$ cat src/rtl/cpu_pkg.sv
// cpu_pkg: shared fetch FSM states and default widths/reset PC for the 16-bit CPU
package cpu_pkg;
  typedef enum logic [1:0] {IDLE, REQ, WAIT} fetch_state_t;
  localparam int DEF_ADDR_W = 16;
  localparam int DEF_DATA_W = 16;
  localparam logic [15:0] DEF_RESET_PC = 16'h0000;
endpackage

$ cat src/rtl/fetch_unit_if.sv
// fetch_unit_if: instruction memory read channel (valid/ready request, single-beat response)
interface fetch_unit_if #(
  parameter int ADDR_W = cpu_pkg::DEF_ADDR_W,
  parameter int DATA_W = cpu_pkg::DEF_DATA_W
);
  logic mem_req_valid;
  logic mem_req_ready;
  logic [ADDR_W-1:0] mem_req_addr;
  logic mem_rsp_valid;
  logic [DATA_W-1:0] mem_rsp_data;
  modport master (output mem_req_valid, mem_req_addr, input mem_req_ready, mem_rsp_valid, mem_rsp_data);
  modport slave (input mem_req_valid, mem_req_addr, output mem_req_ready, mem_rsp_valid, mem_rsp_data);
endinterface

$ cat src/rtl/pc_next.sv
// pc_next: next program counter -- live redirect, pending redirect target or sequential step
module pc_next import cpu_pkg::*; #(
  parameter int ADDR_W = DEF_ADDR_W,
  parameter int PC_STEP = 1
) (
  input  logic [ADDR_W-1:0] pc,
  input  logic idle,
  input  logic done,
  input  logic kill,
  input  logic redirect_valid,
  input  logic [ADDR_W-1:0] redirect_pc,
  input  logic [ADDR_W-1:0] pend_pc,
  output logic [ADDR_W-1:0] nxt
);
  always_comb nxt = redirect_valid && (idle || done) ? redirect_pc :
                    !done ? pc :
                    kill ? pend_pc : pc + ADDR_W'(PC_STEP);
endmodule

$ cat src/rtl/fetch_unit.sv
// fetch_unit: PC and single-outstanding instruction fetch feeding the IR.
// Define FETCH_COUNT_EN to add the fetch_count output (delivered words, wrapping).
module fetch_unit import cpu_pkg::*; #(
  parameter int ADDR_W = DEF_ADDR_W,
  parameter int DATA_W = DEF_DATA_W,
  parameter logic [ADDR_W-1:0] RESET_PC = ADDR_W'(DEF_RESET_PC),
  parameter int PC_STEP = 1
) (
  input  logic clk,
  input  logic rst,
  input  logic en,
  input  logic stall,
  input  logic redirect_valid,
  input  logic [ADDR_W-1:0] redirect_pc,
  fetch_unit_if.master mem,
  output logic [DATA_W-1:0] ir_data,
  output logic ir_load,
  output logic [ADDR_W-1:0] instr_pc,
  output logic [ADDR_W-1:0] pc,
  output logic busy
`ifdef FETCH_COUNT_EN
  ,
  output logic [15:0] fetch_count
`endif
);
  fetch_state_t state, state_nxt;
  logic [ADDR_W-1:0] pc_nxt, pend_pc;
  logic kill, done, deliver;
  assign done = state == WAIT && mem.mem_rsp_valid;
  assign deliver = done && !kill && !redirect_valid;
  assign mem.mem_req_valid = state == REQ;
  assign mem.mem_req_addr = pc;
  assign busy = state != IDLE;
  pc_next #(.ADDR_W(ADDR_W), .PC_STEP(PC_STEP)) u_pc_next (
    .pc(pc),
    .idle(state == IDLE),
    .done(done),
    .kill(kill),
    .redirect_valid(redirect_valid),
    .redirect_pc(redirect_pc),
    .pend_pc(pend_pc),
    .nxt(pc_nxt)
  );
  always_ff @(posedge clk or negedge rst)
    if (!rst) state <= IDLE;
    else state <= state_nxt;
  always_comb begin
    state_nxt = state;
    case (state)
      IDLE: state_nxt = en && !stall && !redirect_valid ? REQ : IDLE;
      REQ: state_nxt = mem.mem_req_ready ? WAIT : REQ;
      WAIT: state_nxt = !mem.mem_rsp_valid ? WAIT : en && !stall ? REQ : IDLE;
      default: state_nxt = IDLE;
    endcase
  end
  // a redirect while a fetch is outstanding is parked until that fetch's response retires
  always_ff @(posedge clk or negedge rst)
    if (!rst) begin
      pc <= RESET_PC;
      pend_pc <= '0;
      kill <= 1'b0;
      ir_data <= '0;
      instr_pc <= '0;
      ir_load <= 1'b0;
    end else begin
      pc <= pc_nxt;
      ir_load <= deliver;
      if (deliver) begin
        ir_data <= mem.mem_rsp_data;
        instr_pc <= pc;
      end
      if (redirect_valid && busy && !done) begin
        pend_pc <= redirect_pc;
        kill <= 1'b1;
      end else if (done) kill <= 1'b0;
    end
`ifdef FETCH_COUNT_EN
  always_ff @(posedge clk or negedge rst)
    if (!rst) fetch_count <= '0;
    else if (deliver) fetch_count <= fetch_count + 16'd1;
`endif
endmodule

$ cat src/flat_wrapper.sv
// flat-port wrapper written by rule: the top's interface ports become plain ports
module fetch_unit_flat import cpu_pkg::*;
#(
  parameter int ADDR_W = DEF_ADDR_W,
  parameter int DATA_W = DEF_DATA_W,
  parameter logic [ADDR_W-1:0] RESET_PC = ADDR_W'(DEF_RESET_PC),
  parameter int PC_STEP = 1
)
  (clk, rst, en, stall, redirect_valid, redirect_pc, ir_data, ir_load, instr_pc, pc, busy, mem_mem_req_valid, mem_mem_req_addr, mem_mem_req_ready, mem_mem_rsp_valid, mem_mem_rsp_data);
  fetch_unit_if #(.ADDR_W(ADDR_W), .DATA_W(DATA_W)) mem_i ();
  input  logic clk;
  input  logic rst;
  input  logic en;
  input  logic stall;
  input  logic redirect_valid;
  input  logic [ADDR_W-1:0] redirect_pc;
  output logic [DATA_W-1:0] ir_data;
  output logic ir_load;
  output logic [ADDR_W-1:0] instr_pc;
  output logic [ADDR_W-1:0] pc;
  output logic busy;
  output wire logic [$bits(mem_i.mem_req_valid)-1:0] mem_mem_req_valid;
  output wire logic [$bits(mem_i.mem_req_addr)-1:0] mem_mem_req_addr;
  input wire logic [$bits(mem_i.mem_req_ready)-1:0] mem_mem_req_ready;
  input wire logic [$bits(mem_i.mem_rsp_valid)-1:0] mem_mem_rsp_valid;
  input wire logic [$bits(mem_i.mem_rsp_data)-1:0] mem_mem_rsp_data;
  assign mem_mem_req_valid = mem_i.mem_req_valid;
  assign mem_mem_req_addr = mem_i.mem_req_addr;
  assign mem_i.mem_req_ready = mem_mem_req_ready;
  assign mem_i.mem_rsp_valid = mem_mem_rsp_valid;
  assign mem_i.mem_rsp_data = mem_mem_rsp_data;
  fetch_unit #(.ADDR_W(ADDR_W), .DATA_W(DATA_W), .RESET_PC(RESET_PC), .PC_STEP(PC_STEP)) u_core (.clk(clk), .rst(rst), .en(en), .stall(stall), .redirect_valid(redirect_valid), .redirect_pc(redirect_pc), .mem(mem_i), .ir_data(ir_data), .ir_load(ir_load), .instr_pc(instr_pc), .pc(pc), .busy(busy));
endmodule
$ cat config.mk
export PLATFORM = ihp-sg13g2
export DESIGN_NAME = fetch_unit_flat
export DESIGN_NICKNAME = d
export VERILOG_FILES = /design/src/rtl/cpu_pkg.sv /design/src/rtl/fetch_unit_if.sv /design/src/rtl/pc_next.sv /design/src/rtl/fetch_unit.sv /design/src/flat_wrapper.sv
export SDC_FILE = /design/constraint.sdc
export NUM_CORES = 1
export LEC_CHECK = 0
export BUFFER_PORTS_ARGS = -buffer_cell sg13g2_buf_2
export CAP_MARGIN = 20
export CORE_ASPECT_RATIO = 1.1
export CORE_MARGIN = 20
export CORE_UTILIZATION = 45
export CTS_CLUSTER_SIZE = 5
export DETAILED_ROUTE_END_ITERATION = 12
export PLACE_DENSITY = 0.83
export SLEW_MARGIN = 20
export SYNTH_ARGS = -nofsm -noshare
export SYNTH_HDL_FRONTEND = slang
export SYNTH_HIERARCHICAL = 1
export SYNTH_SLANG_ARGS = --single-unit
$ cat constraint.sdc
create_clock -name clk -period 1.3 [get_ports clk]
set_input_delay 0.065 -clock clk [delete_from_list [all_inputs] [get_ports clk]]
set_output_delay 0.065 -clock clk [all_outputs]
set_load 0.005 [all_outputs]
==> results.sh, run 1 <==
export IMPL_status="finished, violations left"
export IMPL_violations="max-fanout violations"
export IMPL_grt_pass1_vias=3188
export IMPL_drv_fanout=1
export IMPL_vias=3109
export IMPL_synth_seq_area_share_pct=54.0
export IMPL_tightest_slew_ns=0.253
export IMPL_power_total_w=0.00804
export IMPL_timing_final_crit_share_pct=91.9
export IMPL_cap_violations=0
export IMPL_r2r_start="u_core/state[1]"
export IMPL_syn_cell_area_sq_mm=0.00617
export IMPL_cts_sinks=68
export IMPL_yosys_cell_types_count=30
export IMPL_synth_ff_type="dfrbpq_1"
export IMPL_powerDensity_mw_per_mm2=970
export IMPL_htreeDepth=4
export IMPL_final_net_count=535
export IMPL_p_leak_nw=367
export IMPL_fin_skew_ns=0.00395
export IMPL_final_layout_size_suffix_gt1_share_pct=28.1
export IMPL_fin_util_pct=63.5
export IMPL_die_area_sq_mm=0.0247
export IMPL_firstDrtPassIters=4
export IMPL_fin_tns_setup_ns=0
export IMPL_cp_endpoint="u_core/mem.mem_req_addr[2]"
export IMPL_place_gp_congestion=0.546
export IMPL_startpoint="u_core/state[1]"
export IMPL_min_period_ns=1.19
export IMPL_ant_nets=0
export IMPL_synth_common_cells="dfrbpq_1, mux2_1, buf_1, o21ai_1, a21oi_1"
export IMPL_cts_setup_buffers=0
export IMPL_drt_initial_drc_count=180
export IMPL_slew_violations=0
export IMPL_hold_viol=0
export IMPL_finalSetupViolCount=0
export IMPL_core_area_sq_mm=0.0130
export IMPL_antenna_found_initial=0
export IMPL_synth_top_area_cell="dfrbpq_1"
export IMPL_endpoint_kind="register"
export IMPL_crit_path_max_fanout=8
export IMPL_wl_per_cell_microns=28.9
export IMPL_synth_compound_area_share_pct=8.90
export IMPL_syn_nets=353
export IMPL_clockBufferDepth=2
export IMPL_clk_latency_ns=0.33
export IMPL_num_tap_cells=0
export IMPL_cp_required_ns=1.51
export IMPL_maxSlewHeadroom_pct=89.9
export IMPL_syn_to_final_growth_pct=34.3
export IMPL_synth_most_common_cell="dfrbpq_1"
export IMPL_viasPerCell=6.14
export IMPL_start_kind="register"
export IMPL_rows=31
export IMPL_timing_fmax_mhz=837
export IMPL_peakVddDrop_uv=13500
export IMPL_critPathArrivalTime_ns=1.41
export IMPL_cts_inserted_buffers=17
export IMPL_die_h_microns=163
export IMPL_drc=0
export IMPL_n_fill_cell=622
export IMPL_reg2reg_depth=8
export IMPL_synth_area_per_cell_sq_um=19.7
export IMPL_critPathKind="register to register"
export IMPL_root_buffer="buf_4"
export IMPL_r2r_slack_ns=0.11
export IMPL_synth_xor_area_share_pct=0
export IMPL_synth_warnings=5
export IMPL_grt_max_degree=17
export IMPL_clk_pin_slew_worst_paths_ns=0.03
export IMPL_antenna_cells=0
export IMPL_min_path_type="primary input to register"
export IMPL_ys_ff_latch=68
export IMPL_synthMuxAreaShare_pct=15.4
export IMPL_initial_core_util_pct=47.3
export IMPL_die_width_microns=152
export IMPL_yosys_top_cells_area="dfrbpq_1, mux2_1, o21ai_1, buf_1, a21oi_1"
export IMPL_drt_total_wl_microns=14600
export IMPL_syn_inst=314
export IMPL_synth_comb_area_leader="multiplexers"
export IMPL_dpl_hpwl_microns=10800
export IMPL_grt_use_total_pct=8.18
export IMPL_portBuffers=105
export IMPL_grt_pass1_wl_microns=22600
export IMPL_synth_top_cell_area_share_pct=54.0
export IMPL_io_pins=106
export IMPL_synth_simple_gate_area_share_pct=15.2
export IMPL_grt_overflow_total=0
export IMPL_r2r_end="u_core/mem.mem_req_addr[2]"
export IMPL_cts_tree="built"
[cell type report]
| type | instances | area, sq um | area share [%] |
|---|---|---|---|
| inverters | 9 | 49.0 | 0.591 |
| repair buffers | 198 | 2020 | 24.3 |
| clock inverters | 12 | 65.3 | 0.788 |
| multi-input cells | 202 | 2440 | 29.4 |
| clock buffers | 17 | 392 | 4.73 |
| flip-flops and latches | 68 | 3330 | 40.2 |
[state kept, by name (all words and copies together), names as in the netlist]
signal and cells:
u_core/ir_load 1, u_core/state 2, u_core/mem.mem_req_addr 16, u_core/kill 1, u_core/pend_pc 16, u_core/instr_pc 16, u_core/ir_data 16
[what timing repair did]
| item | in CTS | in global routing |
|---|---|---|
| endpoints found under the hold margin | 51 | 0 |
| endpoints found under the setup margin | 5 | 5 |
| resized for setup | 2 | 2 |
| hold buffers | 36 | 0 |
| pin swaps | 0 | 0 |
[metal layers]
| layer | up-vias | GRT usage [%] | wire length, microns |
|---|---|---|---|
| Metal5 | - | 0 | 0 |
| Metal4 | 0 | 0.246 | 513 |
| Metal3 | 108 | 10.9 | 5500 |
| Metal2 | 1455 | 23.4 | 8630 |
| Metal1 | 1546 | - | - |
[critical path, stage by stage, from the launching register on]
cell and delay [ns]:
dfrbpq_1 0.19, nand2_2 0.06, nor2_2 0.11, buf_2 0.15
buf_2 0.14, buf_1 0.14, a21oi_1 0.09, a21oi_1 0.09
mux2_1 0.10
[per-stage QoR]
| stage | setup slack [ns] | area [sq um] | hold WS, ns | std cells |
|---|---|---|---|---|
| 6_report | 0.105 | 8290 | 0.0244 | 506 |
| 5_1_grt | -0.000119 | 8290 | 0.0278 | 506 |
| 4_1_cts | 0.0615 | 8280 | 0.0185 | 506 |
| 3_5_place_dp | -0.0495 | 7230 | 0.241 | 441 |
| 3_3_place_gp | 0.0405 | 7230 | 0.242 | 441 |
| 2_1_floorplan | 0.168 | 6170 | 0.161 | 314 |
[kinds of logic (layout without fill, tap and decap cells)]
kind of cell,after synthesis,after routing
AND/OR/NAND/NOR,97,97
multiplexers,52,52
flip-flops,68,68
buffers and inverters,44,236
AO/OA/AOI/OAI,53,53
[placed cells by master, fill, tap and decap left out, drive strengths merged]
cell type	count
nor2b	6
inv	21
dlygate4sd3	36
or2	10
and2	5
a21o	6
nand4	7
o21ai	20
nor4	9
nand2b	9
nor3	2
nor2	13
and4	2
a22oi	5
and3	4
or3	1
nand3b	2
nand2	15
or4	1
dfrbpq	68
a221oi	7
buf	179
nand3	11
a21oi	15
mux2	52
[power breakdown]
group	total (W)	internal, W	switching [W]
clock	0.00156	0.000954	0.000604
combinational	0.00210	0.00114	0.000953
sequential	0.00439	0.00400	0.000385
total	0.00804	0.00610	0.00194
[how the worst min path moves through the flow]
stage                                            end  cells after the start  slack (ns)         startpoint
after global routing                     u_core/kill                      4        0.03  mem_mem_rsp_valid
after detailed placement  u_core/mem.mem_req_addr[1]                      3        0.24     redirect_pc[1]
after global placement    u_core/mem.mem_req_addr[7]                      3        0.24     redirect_pc[7]
after CTS                                u_core/kill                      4        0.02  mem_mem_rsp_valid
final                                    u_core/kill                      4        0.02  mem_mem_rsp_valid
after floorplan                   u_core/instr_pc[0]                      0        0.16                rst
Power figures use the tool's default switching activity.
==> run 2, diff against run 1 <==
--- a/config.mk
+++ b/config.mk
@@ -8,13 +8,12 @@
 export BUFFER_PORTS_ARGS = -buffer_cell sg13g2_buf_2
 export CAP_MARGIN = 20
 export CORE_ASPECT_RATIO = 1.1
-export CORE_MARGIN = 20
+export CORE_MARGIN = 25
 export CORE_UTILIZATION = 45
 export CTS_CLUSTER_SIZE = 5
 export DETAILED_ROUTE_END_ITERATION = 12
-export PLACE_DENSITY = 0.83
+export PLACE_DENSITY = 0.84
 export SLEW_MARGIN = 20
 export SYNTH_ARGS = -nofsm -noshare
 export SYNTH_HDL_FRONTEND = slang
-export SYNTH_HIERARCHICAL = 1
 export SYNTH_SLANG_ARGS = --single-unit
==> run 2 against run 1 <==
  * The run still ends with max-fanout violations unresolved
  * Sequential cell count stayed put
  * Clock-buffer cell count unchanged
  * Global-route usage is 0.83 points lower
  * Cell count decreased by 8.1%
  * Power fell by 5.2%
  * Synthesized cell count decreased by 9.2%
  * Non-clock buffer count down 19
  * Synthesized area fell by 5.3%
  * Clock skew about the same
  * Clock power is essentially flat
  * Setup slack worse by 0.044 ns
  * Sequential power is essentially flat
  * Critical path type unchanged
  * Highest routed layer unchanged
==> results.sh, run 2 <==
export IMPL_p_leak_nw=370
export IMPL_min_path_type="primary input to register"
export IMPL_cts_tree="built"
export IMPL_timing_fmax_mhz=808
export IMPL_ys_ff_latch=68
export IMPL_grt_use_total_pct=7.34
export IMPL_metal3_length_microns=6240
export IMPL_synth_common_cells="dfrbpq_1, mux2_1, o21ai_1, buf_1, nand2_1"
export IMPL_drt_initial_drc_count=209
export IMPL_portBuffers=105
export IMPL_clockBufferDepth=2
export IMPL_drv_fanout=1
export IMPL_io_pins=106
export IMPL_wl_per_cell_microns=30.7
export IMPL_clock_power_share_pct=20.3
export IMPL_htreeDepth=4
export IMPL_metal4WireLength_microns=367
export IMPL_status="finished, violations left"
export IMPL_slew_violations=0
export IMPL_initial_core_util_pct=46.2
export IMPL_die_h_microns=170
export IMPL_antenna_found_initial=0
export IMPL_peakVddDrop_uv=5840
export IMPL_cpLargestDelayFamily="simple AND/OR/NAND/NOR gates"
export IMPL_cpMaxStageDelayCell="or3_2"
export IMPL_violations="max-fanout violations"
export IMPL_clk_latency_ns=0.33
export IMPL_grt_setup_unrepaired="no"
export IMPL_yosys_cell_types_count=33
export IMPL_syn_cell_area_sq_mm=0.00585
export IMPL_cp_cell_sequence="nand3b_1, or3_2, inv_8, buf_1, mux2_1"
export IMPL_final_layout_size_suffix_gt1_share_pct=28.8
export IMPL_hold_viol=0
export IMPL_grt_pass1_vias=3042
export IMPL_critPathArrivalTime_ns=1.45
export IMPL_drt_total_wl_microns=14300
export IMPL_finalSetupViolCount=0
export IMPL_synth_seq_area_share_pct=57.0
export IMPL_cts_inserted_buffers=17
export IMPL_maxSlewHeadroom_pct=89.8
export IMPL_root_buffer="buf_4"
export IMPL_fin_tns_setup_ns=0
export IMPL_endpoint_kind="register"
export IMPL_cp_required_ns=1.51
export IMPL_highest_layer="Metal4"
export IMPL_crit_buf_inv=2
export IMPL_core_area_sq_mm=0.0127
export IMPL_syn_nets=324
export IMPL_min_period_ns=1.24
export IMPL_synth_warnings=1
export IMPL_placed_area_sq_mm=0.00679
export IMPL_n_fill_cell=598
export IMPL_clk_pin_slew_worst_paths_ns=0.03
export IMPL_synth_ff_type="dfrbpq_1"
export IMPL_cap_violations=0
export IMPL_final_net_count=494
export IMPL_stdcell_area_sq_mm=0.00785
export IMPL_vias=2819
export IMPL_powerDensity_mw_per_mm2=970
export IMPL_grt_pass1_wl_microns=22000
export IMPL_drc=0
export IMPL_place_gp_congestion=0.548
export IMPL_dpl_hpwl_microns=10900
export IMPL_tightest_slew_ns=0.255
export IMPL_syn_inst=285
export IMPL_num_tap_cells=0
export IMPL_die_area_sq_mm=0.0269
export IMPL_ant_nets=0
export IMPL_grt_max_degree=17
export IMPL_seqPwrFrac_pct=58.0
export IMPL_p_switching_w=0.00173
export IMPL_crit_path_max_fanout=8
export IMPL_fin_util_pct=62.1
export IMPL_rows=31
export IMPL_synth_most_common_cell="dfrbpq_1"
export IMPL_p_comb_share_pct=21.7
export IMPL_antenna_cells=0
export IMPL_mostFrequentLayoutCells="buf_2, dfrbpq_1, mux2_1"
export IMPL_fin_hold_ws_ns=0.0245
export IMPL_syn_to_final_growth_pct=34.4
export IMPL_firstDrtPassIters=4
export IMPL_cts_sinks=68
export IMPL_timing_final_crit_share_pct=95.2
export IMPL_die_width_microns=159
export IMPL_synth_area_per_cell_sq_um=20.5
export IMPL_grt_overflow_total=0
export IMPL_max_stage_delay_ns=0.30
export IMPL_critPathKind="register to register"
export IMPL_start_kind="register"
export IMPL_layout_commonest_cell="buf_2"
export IMPL_metal2_length_microns=7660
export IMPL_synth_top_area_cell="dfrbpq_1"
export IMPL_yosys_top_cells_area="dfrbpq_1, mux2_1, o21ai_1, buf_1, nand2_1"
export IMPL_swShare_pct=22.7
export IMPL_intPower_w=0.00589
export IMPL_power_total_w=0.00762
export IMPL_fin_skew_ns=0.00371
export IMPL_synth_top_cell_area_share_pct=57.0
export IMPL_viasPerCell=6.06
run 2: cell count changes in the layout (fill, tap and decap cells not counted), moves of 6 or more:
cell | before | now
buf_1 | 45 | 32
a21oi_1 | 15 | 5
nor2_1 | 12 | 3
mux2_1 | 49 | 41
or2_1 | 10 | 3
nor3_1 | 2 | 8
run 2: power groups by stage:
stage	Combinational, W	Sequential, W	Clock, W
2_1_floorplan	0.000776	0.00434	0
3_3_place_gp	0.00154	0.00440	0
3_5_place_dp	0.00159	0.00444	0
4_1_cts	0.00167	0.00442	0.00157
5_1_grt	0.00183	0.00450	0.00168
6_report	0.00165	0.00442	0.00155
run 2: worst min-delay path: cells and delay by family:
family          cells  cell delay [ns]
buf+inv             1             0.10
compound gates      1             0.08
simple gates        1             0.07
run 2: area by class of cell:
| cell class | instances | area, sq um | area share [%] |
|---|---|---|---|
| sequential | 68 | 3330 | 42.4 |
| inverter | 13 | 83.5 | 1.06 |
| clock buffer | 17 | 392 | 4.99 |
| clock inverter | 12 | 65.3 | 0.832 |
| multi-input combinational | 176 | 2150 | 27.4 |
| timing repair buffer | 179 | 1830 | 23.4 |
run 2: layer usage:
layer | track usage, % | vias to the layer above
Metal5 | 0 | -
Metal4 | 0.152 | 0
Metal3 | 11.0 | 60
Metal2 | 19.3 | 1333
Metal1 | - | 1426
run 2: worst paths after layout:
check,depth (start not counted),to,startpoint,slack (ns)
min,3,u_core.instr_pc[12],redirect_valid,0.02
min in group asynchronous,2,u_core.ir_data[5],rst,0.32
max,5,u_core.ir_data[5],u_core.state[1],0.06
min reg2reg,2,u_core.instr_pc[15],u_core.instr_pc[15],0.28
max reg2reg,5,u_core.ir_data[5],u_core.state[1],0.06
max in group asynchronous,4,u_core.pend_pc[11],rst,0.50
run 2: per-stage QoR:
stage               worst slack (ns)  cells
floorplan                      0.284    285
global placement               0.138    399
detailed placement            0.0702    399
CTS                           0.0526    465
global route                 0.00461    465
finish                        0.0618    465
run 2: cell families after synthesis:
kind of cell / Yosys count / share of synthesized area [%]
xor+xnor: 8 / 1.99
compound gates: 49 / 8.78
simple gates: 78 / 13.2
flops: 68 / 57.0
mux: 41 / 12.7
buf+inv: 41 / 6.30
run 2: what timing repair did:
item,CTS,global route
setup buffers,0,0
endpoints found under the hold margin,48,0
resized for setup,0,1
hold buffers,37,0
setup endpoints to repair,0,4
==> run 3, diff against run 2 <==
--- a/config.mk
+++ b/config.mk
@@ -12,8 +12,9 @@
 export CORE_UTILIZATION = 45
 export CTS_CLUSTER_SIZE = 5
 export DETAILED_ROUTE_END_ITERATION = 12
-export PLACE_DENSITY = 0.84
+export PLACE_DENSITY = 0.83
 export SLEW_MARGIN = 20
 export SYNTH_ARGS = -nofsm -noshare
 export SYNTH_HDL_FRONTEND = slang
+export SYNTH_HIERARCHICAL = 1
 export SYNTH_SLANG_ARGS = --single-unit
==> run 3 against run 2 <==
  * The run still ends with max-fanout violations unresolved
  * Critical path depth increased by 2
  * Cell count increased by 8.4%
  * Die area is 3.9% higher
  * Sequential power is 1% lower
  * Sequential share of layout area is 2.1 points lower
  * First-iteration DRC count up 18%
  * Clock skew increased by 0.0033 ns
  * Power is 5.4% higher
  * Register-to-register slack gained 0.03 ns
  * Hold slack better by 0.0068 ns
  * Setup slack better by 0.030 ns
  * Critical endpoint is now u_core/mem.mem_req_addr[10]
  * Largest power group unchanged
==> results.sh, run 3 (synthesized netlist as in run 1, its figures left out) <==
export IMPL_power_total_w=0.00803
export IMPL_powerDensity_mw_per_mm2=971
export IMPL_core_area_sq_mm=0.0134
export IMPL_reg2reg_depth=7
export IMPL_grt_pass1_vias=3127
export IMPL_grt_max_degree=17
export IMPL_min_period_ns=1.21
export IMPL_io_pins=106
export IMPL_cp_required_ns=1.52
export IMPL_peakVddDrop_uv=18700
export IMPL_drv_fanout=1
export IMPL_place_ws_ns=0.0674
export IMPL_rows=32
export IMPL_cpMaxStageDelayCell="dfrbpq_1"
export IMPL_critPathArrivalTime_ns=1.43
export IMPL_layout_commonest_cell="buf_2"
export IMPL_cts_setup_buffers=0
export IMPL_htreeDepth=4
export IMPL_wl_per_cell_microns=29.4
export IMPL_finalWorstSetupSlack_ns=0.0916
export IMPL_die_width_microns=162
export IMPL_stdcell_area_sq_mm=0.00827
export IMPL_status="finished, violations left"
export IMPL_cap_violations=0
export IMPL_grt_use_total_pct=7.24
export IMPL_antenna_found_initial=0
export IMPL_dpl_hpwl_microns=11200
export IMPL_die_h_microns=173
export IMPL_min_from="mem_mem_rsp_valid"
export IMPL_ant_nets=0
export IMPL_finalSetupViolCount=0
export IMPL_min_path_type="primary input to register"
export IMPL_r2r_slack_ns=0.09
export IMPL_antenna_cells=0
export IMPL_timing_final_crit_share_pct=93.0
export IMPL_fin_skew_ns=0.00704
export IMPL_num_tap_cells=0
export IMPL_hold_depth=4
export IMPL_drt_initial_drc_count=247
export IMPL_start_kind="register"
export IMPL_critPathKind="register to register"
export IMPL_portBuffers=105
export IMPL_crit_path_max_fanout=7
export IMPL_vias=3083
export IMPL_clk_latency_ns=0.33
export IMPL_hold_viol=0
export IMPL_p_leak_nw=392
export IMPL_grt_overflow_total=0
export IMPL_fin_hold_ws_ns=0.0313
export IMPL_initial_core_util_pct=46.0
export IMPL_timing_fmax_mhz=828
export IMPL_cts_inserted_buffers=17
export IMPL_mostFrequentLayoutCells="buf_2, dfrbpq_1, mux2_1"
export IMPL_slew_violations=0
export IMPL_die_area_sq_mm=0.0279
export IMPL_whs_endpoint="u_core/state[1]"
export IMPL_place_gp_congestion=0.572
export IMPL_r2r_end="u_core/mem.mem_req_addr[10]"
export IMPL_viasPerCell=6.12
export IMPL_cts_sinks=68
export IMPL_clockBufferDepth=2
export IMPL_placed_area_sq_mm=0.00719
export IMPL_syn_to_final_growth_pct=34.0
export IMPL_maxSlewHeadroom_pct=90.3
export IMPL_final_layout_size_suffix_gt1_share_pct=27.6
export IMPL_firstDrtPassIters=4
export IMPL_cts_tree="built"
export IMPL_cp_cell_sequence="nand2_2, nor2_2, buf_1, buf_1, nand3b_1, a221oi_1, a21o_1"
export IMPL_crit_top_cell="buf_1"
export IMPL_final_net_count=533
export IMPL_clk_pin_slew_worst_paths_ns=0.03
export IMPL_fin_util_pct=61.7
export IMPL_violations="max-fanout violations"
export IMPL_r2r_start="u_core/state[1]"
export IMPL_root_buffer="buf_4"
export IMPL_tightest_slew_ns=0.242
export IMPL_grt_pass1_wl_microns=22500
export IMPL_endpoint_kind="register"
export IMPL_max_stage_delay_ns=0.23
export IMPL_drt_total_wl_microns=14800
export IMPL_drc=0
## run 3: metal layers
metal	GRT usage [%]	part of all wire, %	routed length, microns
Metal3	10.1	41	6100
Metal2	19.8	53	7910
Metal5	0	0.040	6
Metal4	0.0476	5.6	829
## run 3: final cells by class
class / instances / area, sq um
inverter: 9 / 49.0
sequential: 68 / 3330
clock inverter: 12 / 65.3
multi-input combinational: 202 / 2450
fill: 636 / 5140
clock buffer: 17 / 392
timing repair buffer: 196 / 1980
## run 3: what timing repair did
action	in CTS	in global routing
endpoints found under the setup margin	0	10
gates resized for setup	0	4
endpoints found under the hold margin	56	0
hold buffers	37	0
## run 3: worst max path at each step
stage                               start                           to  slack (ns)  depth (start not counted)
final                     u_core/state[1]  u_core/mem.mem_req_addr[10]        0.09                          7
after global routing      u_core/state[1]  u_core/mem.mem_req_addr[14]     -0.0005                          8
after CTS                 u_core/state[1]  u_core/mem.mem_req_addr[13]        0.05                          8
after detailed placement  u_core/state[1]  u_core/mem.mem_req_addr[13]        0.07                          8
after global placement    u_core/state[1]  u_core/mem.mem_req_addr[14]        0.12                          8
after floorplan           u_core/state[1]  u_core/mem.mem_req_addr[14]        0.17                          9
## run 3: critical path, delay by kind of cell, from the launching register on
kind | cells | cell delay (ns)
buffers and inverters | 2 | 0.30
flip-flops | 1 | 0.23
AO/OA/AOI/OAI | 2 | 0.28
AND/OR/NAND/NOR | 3 | 0.27
## run 3: stage by stage
step,TNS (ns),std cells
floorplan,0,314
global placement,0,438
detailed placement,0,438
CTS,0,504
global route,-0.000472,504
finish,0,504
## run 3: report_power, final
part           internal [W]  switching (W)
clock              0.000954       0.000601
combinational       0.00114       0.000970
sequential          0.00400       0.000373
